### config.mk
export PLATFORM = ihp-sg13g2
export DESIGN_NAME = alu_op_sequencer
export DESIGN_NICKNAME = d
export VERILOG_FILES = /design/src/rtl/alu_op_sequencer_pkg.sv /design/src/rtl/alu_op_sequencer_prog_mem.sv /design/src/rtl/alu_op_sequencer.sv
export SDC_FILE = /design/constraint.sdc
export NUM_CORES = 1
export LEC_CHECK = 0
export BUFFER_PORTS_ARGS = -buffer_cell sg13g2_buf_1
export CAP_MARGIN = 25
export CORE_ASPECT_RATIO = 0.5
export CORE_UTILIZATION = 65
export CTS_BUF_LIST = sg13g2_buf_4
export CTS_CLUSTER_DIAMETER = 50
export DETAILED_ROUTE_END_ITERATION = 8
export PLACE_DENSITY = 0.87
export SETUP_SLACK_MARGIN = 0.3
export SYNTH_ARGS = -nofsm -noshare
export SYNTH_HDL_FRONTEND = slang
export SYNTH_SLANG_ARGS = --single-unit
### constraint.sdc
create_clock -name in_clk -period 2.6 [get_ports in_clk]
set_input_delay 0.39 -clock in_clk [delete_from_list [all_inputs] [get_ports in_clk]]
set_output_delay 0.39 -clock in_clk [all_outputs]
set_load 0.01 [all_outputs]
### src/rtl/alu_op_sequencer_pkg.sv
// Shared types and constants for the ALU operation sequencer: FSM states,
// opcodes, flag bit positions and the program word layout.
package alu_op_sequencer_pkg;

   typedef enum logic [2:0] {
      ST_IDLE    = 3'd0,
      ST_KICK    = 3'd1,
      ST_ISSUE   = 3'd2,
      ST_SETTLE  = 3'd3,
      ST_CAPTURE = 3'd4,
      ST_HOLD    = 3'd5,
      ST_FINISH  = 3'd6
   } seq_state_e;

   localparam int INSTR_W       = 22;
   localparam int SEL_W         = 5;
   localparam int OPND_W        = 8;
   localparam int FLAG_W        = 6;
   localparam int USE_CARRY_BIT = 21;
   localparam int SEL_LSB       = 16;
   localparam int OPA_LSB       = 8;
   localparam int OPB_LSB       = 0;

   localparam logic [SEL_W-1:0] OP_ADD    = 5'b00000;
   localparam logic [SEL_W-1:0] OP_ADDC   = 5'b00001;
   localparam logic [SEL_W-1:0] OP_SUB    = 5'b00010;
   localparam logic [SEL_W-1:0] OP_SUBB   = 5'b00011;
   localparam logic [SEL_W-1:0] OP_DIV    = 5'b00100;
   localparam logic [SEL_W-1:0] OP_MOD    = 5'b00101;
   localparam logic [SEL_W-1:0] OP_AND    = 5'b00110;
   localparam logic [SEL_W-1:0] OP_OR     = 5'b00111;
   localparam logic [SEL_W-1:0] OP_XOR    = 5'b01000;
   localparam logic [SEL_W-1:0] OP_NOT    = 5'b01001;
   localparam logic [SEL_W-1:0] OP_SHL    = 5'b01010;
   localparam logic [SEL_W-1:0] OP_SHR    = 5'b01011;
   localparam logic [SEL_W-1:0] OP_ASR    = 5'b01100;
   localparam logic [SEL_W-1:0] OP_ROL    = 5'b01101;
   localparam logic [SEL_W-1:0] OP_ROR    = 5'b01110;
   localparam logic [SEL_W-1:0] OP_INC    = 5'b01111;
   localparam logic [SEL_W-1:0] OP_DEC    = 5'b10000;
   localparam logic [SEL_W-1:0] OP_NEG    = 5'b10001;
   localparam logic [SEL_W-1:0] OP_CMP    = 5'b10010;
   localparam logic [SEL_W-1:0] OP_MULLO  = 5'b10011;
   localparam logic [SEL_W-1:0] OP_MULHI  = 5'b10100;
   localparam logic [SEL_W-1:0] OP_PASS1  = 5'b10101;
   localparam logic [SEL_W-1:0] OP_PASS2  = 5'b10110;
   localparam logic [SEL_W-1:0] OP_NOP    = 5'b11111;

   localparam int FLAG_ZERO   = 5;
   localparam int FLAG_SIGN   = 4;
   localparam int FLAG_PARITY = 3;
   localparam int FLAG_OVF    = 2;
   localparam int FLAG_CARRY  = 1;
   localparam int FLAG_AUX    = 0;

   typedef struct packed {
      logic              use_carry;
      logic [SEL_W-1:0]  sel;
      logic [OPND_W-1:0] op_a;
      logic [OPND_W-1:0] op_b;
   } instr_t;

   // Division or modulo by zero is diverted to the ALU default opcode.
   function automatic logic is_div0(instr_t instr);
      return ((instr.sel == OP_DIV) || (instr.sel == OP_MOD)) && (instr.op_b == 8'd0);
   endfunction

endpackage

### src/rtl/alu_op_sequencer_prog_mem.sv
// Program store for the sequencer: synchronous write, asynchronous read,
// contents survive reset.
module alu_prog_mem
   import alu_op_sequencer_pkg::*;
#(
   parameter int DEPTH = 16,
   localparam int AW = $clog2(DEPTH)
) (
   input  logic               in_clk,
   input  logic               wr_en,
   input  logic [AW-1:0]      wr_addr,
   input  logic [INSTR_W-1:0] wr_data,
   input  logic [AW-1:0]      rd_addr,
   output logic [INSTR_W-1:0] rd_data
);

   logic [INSTR_W-1:0] mem_r [DEPTH];

   // Write port.
   always_ff @(posedge in_clk) begin
      if (wr_en) begin
         mem_r[wr_addr] <= wr_data;
      end
   end

   assign rd_data = mem_r[rd_addr];

endmodule

### src/rtl/alu_op_sequencer.sv
// Steps through a stored ALU program: drives operands, waits for the ALU to
// settle, hands each result out over a valid/ready port and kicks the ALU watchdog.
module alu_op_sequencer
   import alu_op_sequencer_pkg::*;
#(
   parameter int DEPTH         = 16,
   parameter int SETTLE_CYCLES = 1,
   parameter int KICK_EVERY    = 8,
   localparam int AW = $clog2(DEPTH)
) (
   input  logic               in_clk,
   input  logic               in_rst,
   input  logic               prog_wr_en,
   input  logic [AW-1:0]      prog_wr_addr,
   input  logic [21:0]        prog_wr_data,
   input  logic [AW:0]        prog_len,
   input  logic               start,
   output logic               busy,
   output logic               done,
   output logic [4:0]         alu_sel,
   output logic signed [7:0]  alu_in_1,
   output logic signed [7:0]  alu_in_2,
   output logic               alu_carry,
   output logic               alu_wdt_rst,
   input  logic signed [7:0]  alu_out,
   input  logic [5:0]         alu_flags,
   output logic               res_valid,
   input  logic               res_ready,
   output logic [7:0]         res_data,
   output logic [5:0]         res_flags,
   output logic [AW-1:0]      res_index,
   output logic               res_div0
);

   localparam int KW = $clog2(KICK_EVERY + 1);
   localparam logic [KW-1:0] KICK_LAST   = KW'(KICK_EVERY);
   localparam logic [3:0]    SETTLE_INIT = 4'(SETTLE_CYCLES - 1);
   localparam logic [AW:0]   DEPTH_LEN   = (AW+1)'(DEPTH);

   seq_state_e       state_r;
   logic [AW-1:0]    index_r;
   logic [AW:0]      len_r;
   logic [KW-1:0]    issue_cnt_r;
   logic [3:0]       settle_cnt_r;
   logic             carry_chain_r;
   logic             div0_r;

   logic             busy_r;
   logic             done_r;
   logic [4:0]       alu_sel_r;
   logic [7:0]       alu_in_1_r;
   logic [7:0]       alu_in_2_r;
   logic             alu_carry_r;
   logic             alu_wdt_rst_r;
   logic             res_valid_r;
   logic [7:0]       res_data_r;
   logic [5:0]       res_flags_r;
   logic [AW-1:0]    res_index_r;
   logic             res_div0_r;

   logic [INSTR_W-1:0] rd_data_s;
   logic [AW-1:0]      rd_addr_s;
   instr_t             cur_instr_s;
   logic               wr_en_s;
   logic [AW:0]        len_clamped_s;
   logic               last_s;
   logic               handshake_s;
   logic               issue_div0_s;
   logic [4:0]         issue_sel_s;
   logic               issue_carry_s;

   alu_prog_mem #(
      .DEPTH (DEPTH)
   ) u_prog_mem (
      .in_clk  (in_clk),
      .wr_en   (wr_en_s),
      .wr_addr (prog_wr_addr),
      .wr_data (prog_wr_data),
      .rd_addr (rd_addr_s),
      .rd_data (rd_data_s)
   );

   // Decode of the entry about to be issued and the handshake/length conditions.
   always_comb begin
      wr_en_s     = prog_wr_en & ~busy_r;
      handshake_s = res_valid_r & res_ready;
      // From HOLD the next issue happens on the same edge that advances index_r.
      if (state_r == ST_HOLD) begin
         rd_addr_s = index_r + AW'(1'b1);
      end else begin
         rd_addr_s = index_r;
      end
      cur_instr_s  = instr_t'(rd_data_s);
      issue_div0_s = is_div0(cur_instr_s);
      if (issue_div0_s) begin
         issue_sel_s = OP_NOP;
      end else begin
         issue_sel_s = cur_instr_s.sel;
      end
      if (cur_instr_s.use_carry) begin
         issue_carry_s = carry_chain_r;
      end else begin
         issue_carry_s = 1'b0;
      end
      if (prog_len > DEPTH_LEN) begin
         len_clamped_s = DEPTH_LEN;
      end else begin
         len_clamped_s = prog_len;
      end
      last_s = ({1'b0, index_r} == (len_r - (AW+1)'(1'b1)));
   end

   // Sequencer FSM with all ALU-side and result-side outputs registered.
   always_ff @(posedge in_clk) begin
      if (in_rst) begin
         state_r       <= ST_IDLE;
         index_r       <= {AW{1'b0}};
         len_r         <= {(AW+1){1'b0}};
         issue_cnt_r   <= {KW{1'b0}};
         settle_cnt_r  <= 4'd0;
         carry_chain_r <= 1'b0;
         div0_r        <= 1'b0;
         busy_r        <= 1'b0;
         done_r        <= 1'b0;
         alu_sel_r     <= 5'd0;
         alu_in_1_r    <= 8'd0;
         alu_in_2_r    <= 8'd0;
         alu_carry_r   <= 1'b0;
         alu_wdt_rst_r <= 1'b1;
         res_valid_r   <= 1'b0;
         res_data_r    <= 8'd0;
         res_flags_r   <= 6'd0;
         res_index_r   <= {AW{1'b0}};
         res_div0_r    <= 1'b0;
      end else begin
         done_r        <= 1'b0;
         alu_wdt_rst_r <= 1'b0;
         case (state_r)
            ST_IDLE: begin
               if (start) begin
                  carry_chain_r <= 1'b0;
                  index_r       <= {AW{1'b0}};
                  len_r         <= len_clamped_s;
                  if (prog_len == {(AW+1){1'b0}}) begin
                     state_r <= ST_FINISH;
                     done_r  <= 1'b1;
                  end else begin
                     state_r       <= ST_KICK;
                     busy_r        <= 1'b1;
                     alu_wdt_rst_r <= 1'b1;
                     issue_cnt_r   <= {KW{1'b0}};
                  end
               end else begin
                  state_r <= ST_IDLE;
               end
            end
            ST_KICK: begin
               state_r     <= ST_ISSUE;
               alu_sel_r   <= issue_sel_s;
               alu_in_1_r  <= cur_instr_s.op_a;
               alu_in_2_r  <= cur_instr_s.op_b;
               alu_carry_r <= issue_carry_s;
               div0_r      <= issue_div0_s;
               issue_cnt_r <= issue_cnt_r + KW'(1'b1);
            end
            ST_ISSUE: begin
               state_r      <= ST_SETTLE;
               settle_cnt_r <= SETTLE_INIT;
            end
            ST_SETTLE: begin
               if (settle_cnt_r == 4'd0) begin
                  state_r <= ST_CAPTURE;
               end else begin
                  settle_cnt_r <= settle_cnt_r - 4'd1;
               end
            end
            ST_CAPTURE: begin
               state_r       <= ST_HOLD;
               res_valid_r   <= 1'b1;
               res_data_r    <= div0_r ? 8'd0 : alu_out;
               res_flags_r   <= alu_flags;
               res_index_r   <= index_r;
               res_div0_r    <= div0_r;
               carry_chain_r <= alu_flags[FLAG_CARRY];
            end
            ST_HOLD: begin
               if (handshake_s) begin
                  res_valid_r <= 1'b0;
                  if (last_s) begin
                     state_r <= ST_FINISH;
                     busy_r  <= 1'b0;
                     done_r  <= 1'b1;
                  end else begin
                     index_r <= index_r + AW'(1'b1);
                     if (issue_cnt_r == KICK_LAST) begin
                        state_r       <= ST_KICK;
                        alu_wdt_rst_r <= 1'b1;
                        issue_cnt_r   <= {KW{1'b0}};
                     end else begin
                        state_r     <= ST_ISSUE;
                        alu_sel_r   <= issue_sel_s;
                        alu_in_1_r  <= cur_instr_s.op_a;
                        alu_in_2_r  <= cur_instr_s.op_b;
                        alu_carry_r <= issue_carry_s;
                        div0_r      <= issue_div0_s;
                        issue_cnt_r <= issue_cnt_r + KW'(1'b1);
                     end
                  end
               end else begin
                  state_r <= ST_HOLD;
               end
            end
            ST_FINISH: begin
               state_r <= ST_IDLE;
            end
            default: begin
               state_r     <= ST_IDLE;
               busy_r      <= 1'b0;
               res_valid_r <= 1'b0;
            end
         endcase
      end
   end

   assign busy        = busy_r;
   assign done        = done_r;
   assign alu_sel     = alu_sel_r;
   assign alu_in_1    = alu_in_1_r;
   assign alu_in_2    = alu_in_2_r;
   assign alu_carry   = alu_carry_r;
   assign alu_wdt_rst = alu_wdt_rst_r;
   assign res_valid   = res_valid_r;
   assign res_data    = res_data_r;
   assign res_flags   = res_flags_r;
   assign res_index   = res_index_r;
   assign res_div0    = res_div0_r;

endmodule

==> results of run 1 <==
==> state kept, by name, indices dropped and copies added, names as in the netlist, 3 cells and up <==
signal and flops:
u_prog_mem.mem_r 352, alu_in_1 8, alu_in_2 8, res_data 8, res_flags 6, alu_sel 5
len_r 5, index_r 4, issue_cnt_r 4, res_index 4, settle_cnt_r 4, state_r 3
==> per-layer routing <==
layer   track usage  share of wire  up-vias
Metal5            0        0.00090        -
Metal4      0.00356          0.040       10
Metal3        0.198           0.45      452
Metal2        0.287           0.51     6645
Metal1            -              -     7272
==> final timing paths <==
check,slack [ns],from,end,cells after the start
worst max-delay path,0.40,index_r[0],alu_sel[0],11
worst min-delay path,0.13,alu_flags[3],res_flags[3],3
worst max register to register,0.40,index_r[0],alu_sel[0],11
worst min register to register,0.30,settle_cnt_r[3],settle_cnt_r[3],1
==> synthesized netlist by cell type, types with 2 or more instances <==
library cell	n	area, um2
a21o_1	15	191
a21oi_1	72	653
a221oi_1	20	290
a22oi_1	26	282
and2_1	23	209
and3_1	5	63.5
and4_1	4	58.1
buf_1	150	1090
buf_2	43	390
buf_4	10	145
buf_8	3	70.8
dfrbpq_1	419	20500
inv_1	15	81.6
mux2_1	438	7950
mux4_1	52	1980
nand2_1	100	726
nand2b_1	41	372
nand3_1	26	236
nand3b_1	23	292
nand4_1	11	120
nor2_1	72	523
nor2_2	2	21.8
nor2b_1	25	227
nor3_1	30	272
nor4_1	8	87.1
o21ai_1	78	708
or2_1	4	36.3
or3_1	2	25.4
or4_1	3	43.5
xnor2_1	10	145
xor2_1	3	43.5
==> area by class of cell <==
type	instances	area, um2
Sequential cell	419	20500
Multi-Input combinational cell	1093	15600
Fill cell	2245	14100
Tie cell	419	3040
Timing Repair Buffer	313	2390
Clock buffer	65	943
Inverter	15	81.6
Clock inverter	6	47.2
==> cells by family (layout without fill, tap and decap cells) <==
group / after synthesis / count (layout)
mux: 490 / 490
flops: 419 / 419
simple gates: 379 / 379
buf+inv: 221 / 399
compound gates: 211 / 211
xor+xnor: 13 / 13
other cells: 1 / 419
==> tightest hold or removal path, delay by kind of cell <==
kind | cells | cell delay (ns)
and+or+nand+nor | 1 | 0.03
buffers and inverters | 1 | 0.06
AOI/OAI and AO/OA | 1 | 0.05
==> power by group through the flow <==
| stage | clock network [mW] | registers (mW) | logic [mW] |
|---|---|---|---|
| 2_1_floorplan | 0 | 11.2 | 1.70 |
| 3_3_place_gp | 0 | 11.4 | 2.04 |
| 3_5_place_dp | 0 | 11.4 | 2.10 |
| 4_1_cts | 2.37 | 11.3 | 2.12 |
| 5_1_grt | 2.60 | 11.4 | 2.33 |
| 6_report | 2.37 | 11.3 | 2.15 |
==> repair_timing <==
action | CTS | global route
endpoints found under the setup margin | 10 | 13
setup buffers | 7 | 6
pin swaps | 0 | 4
gates resized for setup | 2 | 5
==> impl_metrics.toml, run 1 <==
[run_status]
status = "finished clean"

[detailed_routing]
drt_wl_total_um = 72000
dr_wl_metal3_um = 32700
wl_metal2_um = 36400
viasPerCell = 6.17
wl_metal4_um = 2890
drtIter0Drc = 852
avgRoutedWirePerCell_um = 30.9
drc = 0
antenna_left = 0
vias = 14400
first_pass_iters = 5

[yosys]
syn_avg_cell_area_um2 = 21.8
synth_comb_area_leader = "multiplexers"
netlist_instances = 1734
syn-cell-area_um2 = 37900
ys_seq_area_frac = 0.542
yosys.cell_types.count = 32
synth_compound_area_frac = 0.0561
synthXorXnorAreaFrac = 0.00498
ys.flop_type = "dfrbpq_1"
ys_seq_elements = 419
yosys_warnings = 1
synth_mux_area_frac = 0.262
yosys.area_share.simple = 0.0875

[setup_path]
path_buf_inv = 3
critPathArrivalTime_ns = 2.53
critPathTopFamily = "simple AND/OR/NAND/NOR gates"
worstPathRequired_ns = 2.93
path_class = "reg -> reg"
critical_path.max_stage_delay_ns = 0.25
slowest_stage = "dfrbpq_1"
path_cells = "buf_1 -> nand3_1 -> nor2_2 -> xnor2_1 -> buf_1 -> a221oi_1 -> a221oi_1 -> and4_1 -> nand4_1 -> buf_4 -> o21ai_1"
crit_path_max_fanout = 8
worstSetupEndpointType = "register"
setup.worst_path.start_class = "register"

[clock_tree]
cts_sinks = 419
clockRootBuffer = "buf_4"
cts_buffers = 63
ctsHoldBuffers = 0
cts_max_path_buffers = 3
htreeDepth = 3
clk_pin_slew_ns = 0.06
cts_tree = "built"
clock_latency_ns = 0.46

[power]
combPwrFrac = 0.136
p_int_mw = 12.9
power_mw = 15.8
power_density_nw_per_um2 = 372
power_leakage_nw = 1140
switching_power_mw = 2.91
swShare = 0.184
clkPwrFrac = 0.150
peakVddDrop_uv = 6080
power_frac_seq = 0.715

[placed_design]
dp_hpwl_um = 55100
numPortBuffers = 94
dpl-instance-area_um2 = 41500
place_inst = 2246
dp_slack_ns = 0.196
gp_congestion = 0.553

[cells_and_area]
fin_nets = 2374
instances_no_fill = 2330
final_cell_mix = "mux2_1, tiehi, dfrbpq_1"
final_common_cell = "mux2_1"
area_growth_pct = 12.5
fin_util = 0.751
final_area_um2 = 42600
antenna_cells = 0
drive_above_1_share = 0.0464

[timing]
drv_fanout = 0
worst_slack_ns = 0.405
whs_ns = 0.126
setup_viol_count_final = 0
tns_ns = 0
fin_skew_ns = 0.0422
fin_crit_ns = 2.20
fmax_mhz = 456
rsz0062_at_grt = "false"
relSlewSlack = 0.795
fin_crit_sh = 0.844
hold_violations = 0
finalMaxSlewViolations = 0
tightest_slew_ns = 0.513

[floorplanning]
tapCellCount = 0
die-area_um2 = 77400
initial_core_util = 0.668
fp.dieH_um = 206
core_um2 = 56700
die_w_um = 376
rows = 44
boundaryPins = 95

[grt]
grtUsageTotal = 0.120
grt_overflow_total = 0
antenna_found_initial = 0
grt_max_degree = 9
grt_first_pass_wirelength_um = 109000
first_global_vias = 14900

[hold_path]
hold_class = "in -> reg"

[flow_run]
drv_cap = 0
(Power assumes the default switching activity.)
==> inputs of run 2 (changes only) <==
- ABC_AREA: unset -> 1
- CORE_UTILIZATION: 65 -> 62
- PLACE_DENSITY: 0.87 -> 0.84
- clock period: 2.6 -> 2.1 ns (I/O delays scaled with it)
==> run 2 against run 1 <==
Compared with the run above:
- non-clock buffer count up 150
- register-to-register slack lost 0.23 ns
- total power up 42%
- synthesized cell count increased by 38%
- global-route usage is 0.63 points higher
- routed wire length is 13% higher
- combinational power grew to 2.6 times the previous value
- sequential cell count stayed put
- clock power grew 23%
- die area up 4.3%
- synthesized area barely moved
- worst setup slack lost 0.23 ns
- critical endpoint is now alu_sel[3]
==> impl_metrics.toml, run 2 <==
[timing]
hold_violations = 0
fmax_mhz = 518
finalMaxSlewViolations = 0
relSlewSlack = 0.850
whs_ns = 0.0623
fin_crit_ns = 1.93
drv_fanout = 0
fin_skew_ns = 0.0190
rsz0062_at_grt = "true"
fin_crit_sh = 0.918
tightest_slew_ns = 0.376
setup_viol_count_final = 0

[detailed_routing]
drc = 0
drtIter0Drc = 1216
avgRoutedWirePerCell_um = 26.1
viasPerCell = 5.88
first_pass_iters = 5
vias = 18400
antenna_left = 0
drt_wl_total_um = 81600

[setup_path]
path_buf_inv = 6
path_class = "reg -> reg"
worstPathRequired_ns = 2.41
critPathArrivalTime_ns = 2.24
r2r_slack_ns = 0.17
crit_top_cell = "nand3_1"
critical_path.max_stage_delay_ns = 0.21
reg2reg_to = "alu_sel[3]"
path_cells = "nand3_1 -> nand3_1 -> buf_4 -> buf_1 -> buf_2 -> buf_8 -> buf_8 -> buf_4 -> nand3b_1 -> nand3_1 -> nand3_1 -> nand2_1 -> nor2_1 -> nor2_2 -> nand2_2 -> nor2_2 -> and2_1 -> nand2b_2 -> a21oi_2"
worstSetupEndpointType = "register"
regToRegStartpoint = "index_r[0]"
crit_path_max_fanout = 7
r2r_cells = 19
critPathTopFamily = "simple AND/OR/NAND/NOR gates"
setup.worst_path.start_class = "register"
slowest_stage = "dfrbpq_2"

[clock_tree]
htreeDepth = 3
clk_pin_slew_ns = 0.06
clock_latency_ns = 0.45
cts_sinks = 419
clockRootBuffer = "buf_4"
cts_max_path_buffers = 3
cts_tree = "built"
cts_buffers = 62

[cells_and_area]
drive_above_1_share = 0.0896
regMostFlops = "u_prog_mem.mem_r"
instances_no_fill = 3124
final_area_um2 = 44400
final_cell_mix = "o21ai_1, nand2_1, tiehi"
largest_register_ffs = 352
final_common_cell = "o21ai_1"
antenna_cells = 0
fin_nets = 3172
nFillCells = 2578
area_growth_pct = 17.3

[grt]
grtUsageTotal = 0.126
grt_first_pass_wirelength_um = 123000
first_global_vias = 17800
grt_max_degree = 9
grt_overflow_total = 0
antenna_found_initial = 0

[yosys]
yosys_warnings = 1
synth_largest_area_cell = "dfrbpq_1"
synth_most_common_cell = "nand2_1"
ys_seq_area_frac = 0.542
netlist_instances = 2388
ys_seq_elements = 419
syn_avg_cell_area_um2 = 15.9
yosys-top-cells-count = "nand2_1, o21ai_1, dfrbpq_1"
yosys-top-cells-area = "dfrbpq_1, o21ai_1, nand2_1, nand3_1, nand2b_1"
yosys.cell_types.count = 32
synth_top_area_share = 0.542
syn-cell-area_um2 = 37900
ys.flop_type = "dfrbpq_1"

[floorplanning]
tapCellCount = 0
fp.dieH_um = 210
die_w_um = 385
boundaryPins = 95
die-area_um2 = 80700
initial_core_util = 0.638
rows = 45
core_um2 = 59400

[power]
power_leakage_nw = 1200
power_density_nw_per_um2 = 504
peakVddDrop_uv = 22300

[hold_path]
holdCritStartpoint = "prog_wr_data[15]"
hold_end = "u_prog_mem.mem_r[7][15]"
hold-path-cell-count = 3
hold_class = "in -> reg"

[placed_design]
gp_congestion = 0.460
dpl-instance-area_um2 = 42000
dp_hpwl_um = 60900
place_inst = 3020
numPortBuffers = 94

[run_status]
status = "finished clean"

[flow_run]
drv_cap = 0
-- run 2: cell count changes after synthesis, moves of 17 or more --
cell / change
inv_1: +93
nand2b_1: +184
nand3_1: +253
nand3b_1: +34
mux2_1: -438
a221oi_1: -17
mux4_1: -52
buf_1: -26
nor3_1: -19
nand2_1: +336
o21ai_1: +345
-- run 2: repair_timing --
| action | 4_1_cts | 5_1_grt |
|---|---|---|
| hold buffers | 0 | 5 |
| gates resized for setup | 99 | 104 |
| setup buffers | 20 | 13 |
| endpoints found under the hold margin | 0 | 5 |
| endpoints found under the setup margin | 20 | 68 |
| pin swaps | 23 | 55 |
-- run 2: logic make-up (layout without fill, tap and decap cells) --
| logic type | count (synthesis) | count (layout) | synth area share |
|---|---|---|---|
| compound gates | 530 | 530 | 0.129 |
| xor+xnor | 3 | 3 | 0.00115 |
| simple gates | 1111 | 1111 | 0.249 |
| buf+inv | 324 | 642 | 0.0791 |
| other cells | 1 | 419 | 0.000192 |
| flops | 419 | 419 | 0.542 |
-- run 2: how the worst max path moves through the flow --
stage	from	endpoint	slack (ns)	cells after the start
final	index_r[0]	alu_sel[3]	0.17	19
after CTS	state_r[2]	alu_sel[3]	0.21	19
after global placement	state_r[0]	alu_sel[0]	0.11	17
after global routing	state_r[2]	alu_sel[3]	0.07	20
after floorplan	state_r[0]	alu_sel[0]	0.44	19
after detailed placement	state_r[0]	alu_sel[1]	-0.09	19
-- run 2: stage by stage --
stage | power (mW) | setup slack, ns | setup TNS, ns | util
4_1_cts | 22.0 | 0.209 | 0 | 0.734
2_1_floorplan | 17.6 | 0.436 | 0 | -
6_report | 22.4 | 0.171 | 0 | 0.749
3_5_place_dp | 19.0 | -0.0883 | -0.463 | 0.708
5_1_grt | 23.3 | 0.0664 | 0 | 0.749
3_3_place_gp | 18.7 | 0.107 | 0 | 0.708
-- run 2: final cells by class --
cell class                      count  area, um2  area share
Timing Repair Buffer              463       4740       0.107
Clock inverter                      1       10.9    0.000245
Inverter                          113        646      0.0145
Tie cell                          419       3040      0.0684
Clock buffer                       65        943      0.0212
Multi-Input combinational cell   1644      14500       0.327
Sequential cell                   419      20500       0.462
-- run 2: power by group --
group	switching [mW]	internal, mW
logic	3.05	2.52
registers	0.682	13.2
clock network	1.77	1.15
-- run 2: worst min-delay path, cell delays in order --
cell	delay [ns]
buf_1	0.05
inv_1	0.04
o21ai_1	0.06
-- run 2: metal layers --
metal   track usage  vias to the layer above  wire (um)  part of all wire
Metal1            -                     9305          -                 -
Metal2        0.292                     8361      39400              0.48
Metal3        0.217                      701      38000              0.47
Metal4      0.00224                       15       3970             0.049
Metal5            0                        -        207            0.0025
